### src/rtl/multiplier_pkg.sv
// Shared types and constants for the sequential 4x4 shift-add multiplier.
package multiplier_pkg;

    localparam int N     = 4;
    localparam int STEPS = 4;
    localparam int CNT_W = 8;

    typedef enum logic [1:0] {
        IDLE = 2'd0,
        LOAD = 2'd1,
        RUN  = 2'd2,
        DONE = 2'd3
    } state_t;

endpackage

### src/rtl/multiplier_datapath.sv
// A/Q/M registers with the conditional 5-bit add followed by a right shift of {carry,A,Q}.
module multiplier_datapath
    import multiplier_pkg::*;
(
    input  logic           clk,
    input  logic           rst,
    input  logic           load,
    input  logic           step,
    input  logic [N-1:0]   mcand,
    input  logic [N-1:0]   mplier,
    output logic [N-1:0]   a,
    output logic [N-1:0]   q,
    output logic [2*N-1:0] next_prod
);

    logic [N-1:0] m;
    logic [N:0]   sum;
    logic [N-1:0] next_a;
    logic [N-1:0] next_q;

    // The carry is bit N of the sum; the shift moves it into A's MSB, so no
    // carry state survives past the edge.
    always_comb begin
        sum       = {1'b0, a};
        if (q[0]) begin
            sum = {1'b0, a} + {1'b0, m};
        end
        next_a    = sum[N:1];
        next_q    = {sum[0], q[N-1:1]};
        next_prod = {next_a, next_q};
    end

    always_ff @(posedge clk or posedge rst) begin
        if (rst) begin
            m <= '0;
            a <= '0;
            q <= '0;
        end else if (load) begin
            m <= mcand;
            q <= mplier;
            a <= '0;
        end else if (step) begin
            a <= next_a;
            q <= next_q;
        end
    end

endmodule

### src/rtl/multiplier.sv
// Sequential unsigned shift-add multiplier: start loads operands, four steps later busy drops.
module multiplier
    import multiplier_pkg::*;
(
    input  logic             clk,
    input  logic             rst,
    output logic [2*N-1:0]   Output,
    output logic             busy,
    input  logic [N-1:0]     Multiplicand,
    input  logic [N-1:0]     Multiplier,
    input  logic             start,
    output logic [CNT_W-1:0] count,
    output logic [N-1:0]     s,
    output logic [N-1:0]     d
);

    // Handshake: start is a level; every edge it is high (re)loads the operands
    // and raises busy. busy falls on the edge that completes the 4th step, on
    // which Output becomes valid and is held until a later run completes.

    state_t         state;
    logic           step;
    logic [2*N-1:0] next_prod;

    assign step = !start && (state == LOAD || state == RUN);

    multiplier_datapath u_datapath (
        .clk       (clk),
        .rst       (rst),
        .load      (start),
        .step      (step),
        .mcand     (Multiplicand),
        .mplier    (Multiplier),
        .a         (s),
        .q         (d),
        .next_prod (next_prod)
    );

    always_ff @(posedge clk or posedge rst) begin
        if (rst) begin
            state  <= IDLE;
            busy   <= 1'b0;
            count  <= '0;
            Output <= '0;
        end else if (start) begin
            state <= LOAD;
            busy  <= 1'b1;
            count <= '0;
        end else begin
            case (state)
                LOAD, RUN: begin
                    count <= count + CNT_W'(1);
                    if (count == CNT_W'(STEPS - 1)) begin
                        Output <= next_prod;
                        busy   <= 1'b0;
                        state  <= DONE;
                    end else begin
                        state <= RUN;
                    end
                end
                default: begin
                    state <= state;
                end
            endcase
        end
    end

endmodule

### config.mk
export PLATFORM = asap7
export DESIGN_NAME = multiplier
export DESIGN_NICKNAME = d
export VERILOG_FILES = /design/src/rtl/multiplier_pkg.sv /design/src/rtl/multiplier_datapath.sv /design/src/rtl/multiplier.sv
export SDC_FILE = /design/constraint.sdc
export NUM_CORES = 1
export LEC_CHECK = 0
export ABC_AREA = 1
export BUFFER_PORTS_ARGS = -buffer_cell BUFx2_ASAP7_75t_R
export CAP_MARGIN = 40
export CORE_ASPECT_RATIO = 0.8
export CORE_MARGIN = 1
export CORE_UTILIZATION = 61
export CORNER = BC
export CTS_CLUSTER_SIZE = 30
export DETAILED_ROUTE_END_ITERATION = 8
export GPL_TIMING_DRIVEN = 0
export PLACE_DENSITY = 0.87
export SYNTH_ARGS = -nofsm -noshare
export SYNTH_HDL_FRONTEND = slang
export SYNTH_HIERARCHICAL = 1
export SYNTH_MINIMUM_KEEP_SIZE = 0
export SYNTH_SLANG_ARGS = --single-unit
### constraint.sdc
# times in ps, capacitances in fF
create_clock -name clk -period 280 [get_ports clk]
set_input_delay 42 -clock clk [delete_from_list [all_inputs] [get_ports clk]]
set_output_delay 42 -clock clk [all_outputs]
set_load 1 [all_outputs]
==> Word-level counts from Yosys, hierarchy flattened <==
Cells that the tools add are included.
{ "classes": {"n_addsub": 2, "n_eq_ne": 3, "muxes": 13, "bitwise_logic": 1, "n_reduce_logical": 9} }
{ "ops": {"columns": ["op", "n"], "rows": [
  ["two-way mux 4 bit", 4],
  ["two-way mux 8 bit", 2],
  ["adder 8 x 1 -> 8 bit (second input constant)", 1],
  ["== test 8 x 2 -> 1 bit (second input constant)", 1],
  ["nonzero test 2 bit", 3],
  ["adder 4 x 4 -> 5 bit", 1],
  ["two-way mux 5 bit", 1],
  ["two-way mux 1 bit", 4],
  ["two-way mux 2 bit", 2],
  ["AND reduction 3 bit", 1],
  ["== test 2 x 1 -> 1 bit (second input constant)", 1],
  ["== test 2 bit (second input constant)", 1],
  ["AND reduction 2 bit", 1],
  ["OR reduction 2 bit", 1],
  ["logical AND 1 bit", 1],
  ["logical NOT 1 bit", 1],
  ["logical OR 1 bit", 1],
  ["NOT 1 bit", 1]
]} }
{ "totals": {"reg_bits": 31, "in_bits": 11, "out_inout_bits": 25, "wordCells": 35} }

==> Logic depth before layout (Yosys ltp) <==
Gate-level depths: netlist of run 1.
{ "logic_depth": {"depth_word": 5, "ltp_mapped": 10, "mapped_depth_nobuf": 9} }

==> Modules after synthesis <==
Netlist of run 1, hierarchy kept.
{ "modules_own_cells": {"columns": ["mod", "n_inst", "cells_each", "area_each_um2", "seq_area_each_um2"], "rows": [
  ["multiplier", 1, 108, 15.557, 7.203],
  ["multiplier_datapath", 1, 92, 11.912, 4.549]
]} }

==> Worst setup path after synthesis of run 1 <==
Ideal clock, no wire load.
{ "synth_path": {"path_type": "reg-to-reg", "start": "register state[1]", "end": "register u_datapath.a[1]", "arrival_ps": 179.1, "required_ps": 264.8, "slack_ps": 85.7, "stages_incl_launch_ff": 9, "path_buffers": 1, "period_less_slack_ps": 194.3, "path_cell_list": "DFFASRHQNx1 -> XOR2x2 -> NAND2x1 -> INVx1 -> BUFx6f -> INVx1 -> NOR2x1 -> INVx1 -> OAI21x1"} }
{ "synth_between": {"elab_chain_cells": 4} }
{ "synth_lines": {"columns": ["item", "line", "rtl"], "rows": [
  ["start, declared", "multiplier.sv:21", "state_t state;"],
  ["start signal, assigned", "multiplier.sv:62", "state <= state;"],
  ["== test 2 x 1 -> 1 bit / == test 2 bit (equally long branches)", "multiplier.sv:25", "assign step = !start && (state == LOAD || state == RUN);"],
  ["logical OR 1 bit (*)", "multiplier.sv:25", null],
  ["logical AND 1 bit (*)", "multiplier.sv:25", null],
  ["named net step", "multiplier.sv:22", "logic step;"],
  ["nonzero test 2 bit (no source line) (*)", null, null],
  ["end signal, assigned", "multiplier_datapath.sv:43", "a <= next_a;"],
  ["end, declared", "multiplier_datapath.sv:11", "output logic [N-1:0] a,"]
]} }
The timed path passes the listed nets; every way through them passes the cells marked *.
A chain may end at the register's enable or synchronous reset.

==> Worst setup path after layout of run 1 <==
{ "layout_path": {"start": "register state[0]", "end": "register u_datapath.a[2]"} }
Same word-level chain as after synthesis.

==> results of run 1 <==
-- cells in the final DEF (no fill, tap or decap), types with 2 or more instances in the layout --
cell         count
INVx2            2
NAND2x2          2
AOI21x1          3
NOR2x2           2
NOR3x1           2
AO221x1          3
OAI21x1          9
OR2x2            2
INVx3            2
DFFASRHQNx1     31
TIEHIx1         31
BUFx2           44
INVx1           36
NAND3x1          8
AND3x1           2
XOR2x2           4
NAND2x1         32
AND2x2          10
AO21x1           9
NOR2x1          18
OAI22x1          2
OA21x2           3
-- worst paths after layout --
path,depth (start not counted),to,start,slack (ps)
worst min-delay path,2,u_datapath/m[3]$_DFFE_PP0P_,Multiplicand[3],14
worst min register to register,3,Output[1]$_DFFE_PP0P_,Output[1]$_DFFE_PP0P_,49
max in group asynchronous,2,busy$_DFFE_PP0P_,rst,228
min in group asynchronous,2,u_datapath/m[1]$_DFFE_PP0P_,rst,19
worst max register to register,8,u_datapath/a[2]$_DFFE_PP0P_,state[0]$_DFFE_PP0P_,63
worst max-delay path,8,u_datapath/a[2]$_DFFE_PP0P_,state[0]$_DFFE_PP0P_,63
-- state kept, by name, indices dropped and copies added, names as in the netlist --
register / cells
u_datapath/a: 4
Output: 8
count: 8
u_datapath/m: 4
state: 2
u_datapath/q: 4
busy: 1
-- cells by family (layout without fill, tap and decap cells) --
group | count (synthesis) | in the layout | synth area share
other | 2 | 31 | 0.00318
buffers and inverters | 47 | 90 | 0.0982
AND/OR/NAND/NOR | 80 | 80 | 0.292
XOR/XNOR | 5 | 5 | 0.0292
AO/OA/AOI/OAI | 33 | 33 | 0.137
adder cells (fa/ha/maj) | 2 | 2 | 0.0122
flip-flops | 31 | 31 | 0.428
-- power breakdown --
group	leakage [nW]	internal (mW)	switching, mW
clock network	0.647	0.0659	0.0590
logic	12.7	0.0468	0.0614
registers	3.32	0.130	0.0112
-- per-stage QoR --
stage	worst slack (ps)	power (mW)	area [µm²]	cells	hold slack [ps]
2_1_floorplan	85.7	0.229	28.7	229	37.7
3_3_place_gp	61.6	0.252	32.5	306	47.9
3_5_place_dp	60.8	0.253	32.5	306	48.5
4_1_cts	66.1	0.375	33.4	314	13.5
5_1_grt	58.4	0.385	33.4	314	12.1
6_report	62.8	0.374	33.4	314	14.2
-- per-layer routing --
layer	up-vias	share of wire
M6	0	0
M1	719	-
M4	23	0.13
M5	0	0.027
M7	-	0
M2	971	0.38
M3	119	0.47
-- cell type report --
| class | count | area, µm² |
|---|---|---|
| Inverter | 40 | 1.91 |
| Sequential cell | 31 | 11.8 |
| Buffer | 7 | 0.787 |
| Multi-Input combinational cell | 120 | 12.9 |
| Clock inverter | 1 | 0.0729 |
| Fill cell | 229 | 8.89 |
| Tap cell | 42 | 1.22 |
| Tie cell | 31 | 1.36 |
| Timing Repair Buffer | 35 | 2.55 |
| Clock buffer | 7 | 0.773 |
==> metrics.md, run 1 <==
| Metric | Value |
|---|---|
| Final period utilization | `0.776` |
| Synth Cell Area | `27.5 µm²` |
| CTS tree | `done` |
| Yosys top cell by area | `DFFASRHQNx1` |
| Detail Route M4 WL | `56 µm` |
| # port buffers | `35` |
| Crit-path cells | `XOR2x2, NAND2x1, INVx1, BUFx6f, INVx1, NOR2x1, INVx1, OAI21x1` |
| HPWL Detailed | `350 µm` |
| Final worst path period need | `217 ps` |
| Congestion Overflow GR | `0` |
| Max Cap Viol | `0` |
| Remaining antenna violation count | `0` |
| Startpoint types | `flop` |
| Vias in the first global route | `approximately 1700` |
| CP top delay family | `buffers and inverters` |
| Commonest cells post-synth | `INVx1 (36), NAND2x1 (32), DFFASRHQNx1 (31)` |
| Starting Density | `0.650` |
| Outcome | `finished, final reports clean` |
| Post-DR wirelength/cell | `1.42 µm` |
| Unrepaired setup endpoints after global routing | `false` |
| Synth cell types | `35` |
| CP peak stage delay | `58 ps` |
| CTS sink cnt | `31` |
| Mapped Cells | `200` |
| Final core utilization | `0.790` |
| Crit path DAT | `241 ps` |
| DR DRC count | `0` |
| Share of layout cells above drive strength 1 | `0.305` |
| Row count | `21` |
| Num CTS Buffers | `5` |
| Max clock buf depth | `2` |
| Antenna fix cells | `0` |
| Post-Route WL | `445 µm` |
| GR peak layer | `M2` |
| Reg clk slew, reported paths | `23 ps` |
| Fin Setup TNS | `0 ps` |
| Hold Fails Final Rpt | `0` |
| VDD IR-drop max | `0.00398 V` |
| Nets | `283` |
| RD Place Congestion | `0.501` |
| Final Setup Violations | `0` |
| Syn-to-layout area delta | `21.4%` |
| M3 wire len | `about 210 µm` |
| GRT M4 Usage | `0.0369` |
| H-tree levels | `2` |
| CTS resizes | `0` |
| Full die area | `76.0 µm²` |
| Most used cell along the critical path | `INVx1` |
| Worst Skew | `roughly 3.7 ps` |
| Max FO, Critical Path | `11` |
| Setup CP Type | `flop to flop` |
| Leak | `16.7 nW` |
| Routed M2 length | `168 µm` |
| First-pass GRT wire length | `744 µm` |
| Worst-skew pair later-pin latency | `38 ps` |
| WP data required | `304 ps` |
| TritonRoute pass-1 iters | `4` |
| Worst-Margin Slew | `between 100 and 150 ps` |
| Root buf cell | `BUFx2` |
| Syn_area_per_cell | `0.137 µm²` |
| Fmax | `4.60 GHz` |
| YS warnings | `33` |
| Synth Register Bits | `31` |
| Vias | `1832` |
| 1st-iter DRT viols | `34` |
| Slowest-stage cell, CP | `DFFASRHQNx1` |
| Total track usage | `0.0762` |
| Most numerous cell in the Yosys netlist | `INVx1` |
| Die Y | `8.00 µm` |
| Power per standard cell area | `11200 nW/µm²` |
| Largest net degree at the start of global routing | `20` |
| Io pins | `36` |
| Normalized max-slew margin | `0.627` |
| Top FF cell, synth | `DFFASRHQNx1` |
| Top cell type's share of synthesized area | `0.428` |
| Core area | `between 40 and 50 µm²` |
| Hold_buf cts | `0` |
| Crit end category | `flop` |
| Worst hold-check path type | `primary input to flop` |
| Die X | `9.50 µm` |
| # Post-CTS Setup Buffers | `0` |
| M3 Usage GRT | `0.147` |
| Sequential area share after synthesis | `0.428` |
| Worst path bufs/invs | `4` |
| Slew Limit Fails | `0` |
| GR Layer Usage M2 | `0.171` |
| Ranking of synthesized cells by area | `DFFASRHQNx1 (43%), NAND2x1 (10%), INVx1 (5.7%)` |
| Ys async rst share | `1.00` |
| Vias per cell | `5.83` |
Note: power is estimated with default switching activity, not from simulation.
==> run 2: changes to the inputs <==
- ABC_AREA: 1 -> 0
- CORE_UTILIZATION: 61 -> 56
- PLACE_DENSITY: 0.87 -> 0.81
- clock period: 280 -> 230 ps (I/O delays scaled with it)
==> run 2 against run 1 <==
Hold slack got worse by 6.5 ps. Critical path depth fell by 2. Sequential power rose by 67%. Clock power rose by 11%. Cell count fell by 3.8%. Die area rose by 2.9%. Critical endpoint is now u_datapath/a[1]$_DFFE_PP0P_.
==> metrics.md, run 2 <==
| Metric | Value |
|---|---|
| Commonest cells post-synth | `INVx1 (33), DFFASRHQNx1 (31), OA21x2 (16)` |
| Normalized max-slew margin | `0.635` |
| Setup CP Type | `flop to flop` |
| Root buf cell | `BUFx2` |
| Top Layer Used | `M5` |
| CTS tree | `done` |
| Crit-path cells | `INVx1, FAx1, XOR2x2, AND2x2, XNOR2x2, OA211x2` |
| Die X | `9.64 µm` |
| Top FF cell, synth | `DFFASRHQNx1` |
| Max FO, Critical Path | `5` |
| Slew Limit Fails | `0` |
| Hold_buf cts | `0` |
| Syn_area_per_cell | `roughly 0.14 µm²` |
| Row count | `22` |
| Synth Register Bits | `31` |
| Reg2reg setup slack | `~23 ps` |
| Worst r2r src | `u_datapath/m[1]$_DFFE_PP0P_` |
| Total power | `0.645 mW` |
| Crit end category | `flop` |
| Startpoint types | `flop` |
| Num CTS Buffers | `5` |
| Setup ws final | `23.2 ps` |
| Biggest regs | `Output x8, count x8` |
| DR DRC count | `0` |
| WHS Endpoint | `u_datapath/q[2]$_DFFE_PP0P_` |
| YS warnings | `33` |
| Unrepaired setup endpoints after global routing | `false` |
| CTS resizes | `0` |
| Post-Route WL | `444 µm` |
| First-pass GRT wire length | `729 µm` |
| HPWL Detailed | `355 µm` |
| Routed M2 length | `181 µm` |
| Yosys top cell by area | `DFFASRHQNx1` |
| Share of layout cells above drive strength 1 | `0.434` |
| Congestion Overflow GR | `0` |
| Fmax | `4.84 GHz` |
| Synth Cell Area | `26.2 µm²` |
| Total track usage | `0.0749` |
| CP peak stage delay | `58 ps` |
| Most frequent cells in the layout | `BUFx2 (47), INVx1 (33), DFFASRHQNx1 (31), TIEHIx1 (31), OA21x2 (16)` |
| Core area | `~45 µm²` |
| # Post-CTS Setup Buffers | `0` |
| WP data required | `255 ps` |
| Outcome | `finished, final reports clean` |
| Final Non-Filler Cells | `302` |
| RD Place Congestion | `0.519` |
| Worst reg2reg path depth | `6` |
| H-tree levels | `2` |
| Dpl ws | `16.8 ps` |
| Ys async rst share | `1.00` |
| Top cell type's share of synthesized area | `0.449` |
| Worst Skew | `2.71 ps` |
| Detail Route M4 WL | `47 µm` |
| Vias in the first global route | `1612` |
| Mapped Cells | `186` |
| VDD IR-drop max | `between 0.005 and 0.006 V` |
| Most common cell after layout, fill and taps aside | `BUFx2` |
| Crit path DAT | `232 ps` |
| Reg clk slew, reported paths | `~20 ps` |
| Nets | `269` |
| Vias per cell | `5.90` |
| Syn-to-layout area delta | `22.5%` |
| Capturing point of the worst reg2reg path | `u_datapath/a[1]$_DFFE_PP0P_` |
| # port buffers | `35` |
| Post-DR wirelength/cell | `1.47 µm` |
| Final Setup Violations | `0` |
| # fillers | `254` |
| Full die area | `78.2 µm²` |
| Hold Fails Final Rpt | `0` |
| Inst Count DP | `294` |
| Worst hold-check path type | `primary input to flop` |
| Sequential area share after synthesis | `0.449` |
| Ranking of synthesized cells by area | `DFFASRHQNx1 (45%), OA21x2 (6.2%), INVx1 (5.5%)` |
| Antenna fix cells | `0` |
| Remaining antenna violation count | `0` |
| Die Y | `8.11 µm` |
| Largest net degree at the start of global routing | `20` |
| Hold_sp | `Multiplier[2]` |
| Io pins | `36` |
| Worst-skew pair later-pin latency | `36 ps` |
| Max clock buf depth | `2` |
| Final worst path period need | `slightly above 200 ps` |
| Hold Crit Depth | `2` |
| Synth cell types | `34` |
| 1st-iter DRT viols | `31` |
| Fin Setup TNS | `0 ps` |
| Worst-Margin Slew | `117 ps` |
| Most numerous cell in the Yosys netlist | `INVx1` |
| Vias | `~1800` |
| Power per standard cell area | `20100 nW/µm²` |
| Final period utilization | `0.899` |
| Leak | `~17 nW` |
| Max Cap Viol | `0` |
| TritonRoute pass-1 iters | `3` |
| Starting Density | `0.579` |
| CTS sink cnt | `31` |
| Slowest-stage cell, CP | `DFFASRHQNx1` |
| M3 wire len | `196 µm` |
## run 2: layout make-up
| type | instances | area [µm²] | area share |
|---|---|---|---|
| plain buffers | 12 | 1.20 | 0.0373 |
| clock buffers | 8 | 0.787 | 0.0246 |
| inverters | 34 | 1.50 | 0.0468 |
| multi-input cells | 107 | 11.6 | 0.363 |
| flip-flops and latches | 31 | 11.8 | 0.367 |
| well taps | 44 | 1.28 | 0.0400 |
| tie cells | 31 | 1.36 | 0.0423 |
| repair buffers | 35 | 2.55 | 0.0796 |
## run 2: kinds of logic after synthesis
kind of cell    after synthesis  share of synthesized area
compound gates               34                      0.141
xor+xnor                      9                     0.0552
fa+ha+maj                     4                     0.0228
buf+inv                      46                      0.103
flops                        31                      0.449
other cells                   2                    0.00334
simple gates                 60                      0.226
## run 2: routing by layer
metal | vias to the layer above | track usage
M1 | 701 | -
M2 | 955 | 0.188
M3 | 104 | 0.123
M4 | 23 | 0.0340
M5 | 0 | 0.0310
M6 | 0 | 0
M7 | - | 0
## run 2: metrics by stage
stage	utilization	cell area (µm²)	hold slack (ps)
floorplan	-	27.4	28.5
global placement	0.691	31.3	45.0
detailed placement	0.691	31.3	44.8
CTS	0.709	32.1	6.42
global route	0.709	32.1	5.33
finish	0.709	32.1	7.68
## run 2: power breakdown
part	internal, mW	switching, mW
clock network	0.0735	0.0658
registers	0.214	0.0216
logic	0.155	0.115
## run 2: how the worst max path moves through the flow
stage	from	to
2_1_floorplan	u_datapath/m[1]$_DFFE_PP0P_	u_datapath/a[1]$_DFFE_PP0P_
3_3_place_gp	start	u_datapath/q[3]$_DFFE_PP0P_
3_5_place_dp	start	u_datapath/q[3]$_DFFE_PP0P_
4_1_cts	u_datapath/m[1]$_DFFE_PP0P_	u_datapath/a[1]$_DFFE_PP0P_
5_1_grt	u_datapath/m[1]$_DFFE_PP0P_	u_datapath/a[1]$_DFFE_PP0P_
6_report	u_datapath/m[1]$_DFFE_PP0P_	u_datapath/a[1]$_DFFE_PP0P_
## run 2: worst max-delay path, delay by kind of cell (launching register included)
family | cells | cell delay (ps)
adder cells (fa/ha/maj) | 1 | 30
flip-flops | 1 | 58
XOR/XNOR | 2 | 54
buffers and inverters | 1 | 19
AO/OA/AOI/OAI | 1 | 19
AND/OR/NAND/NOR | 1 | 15
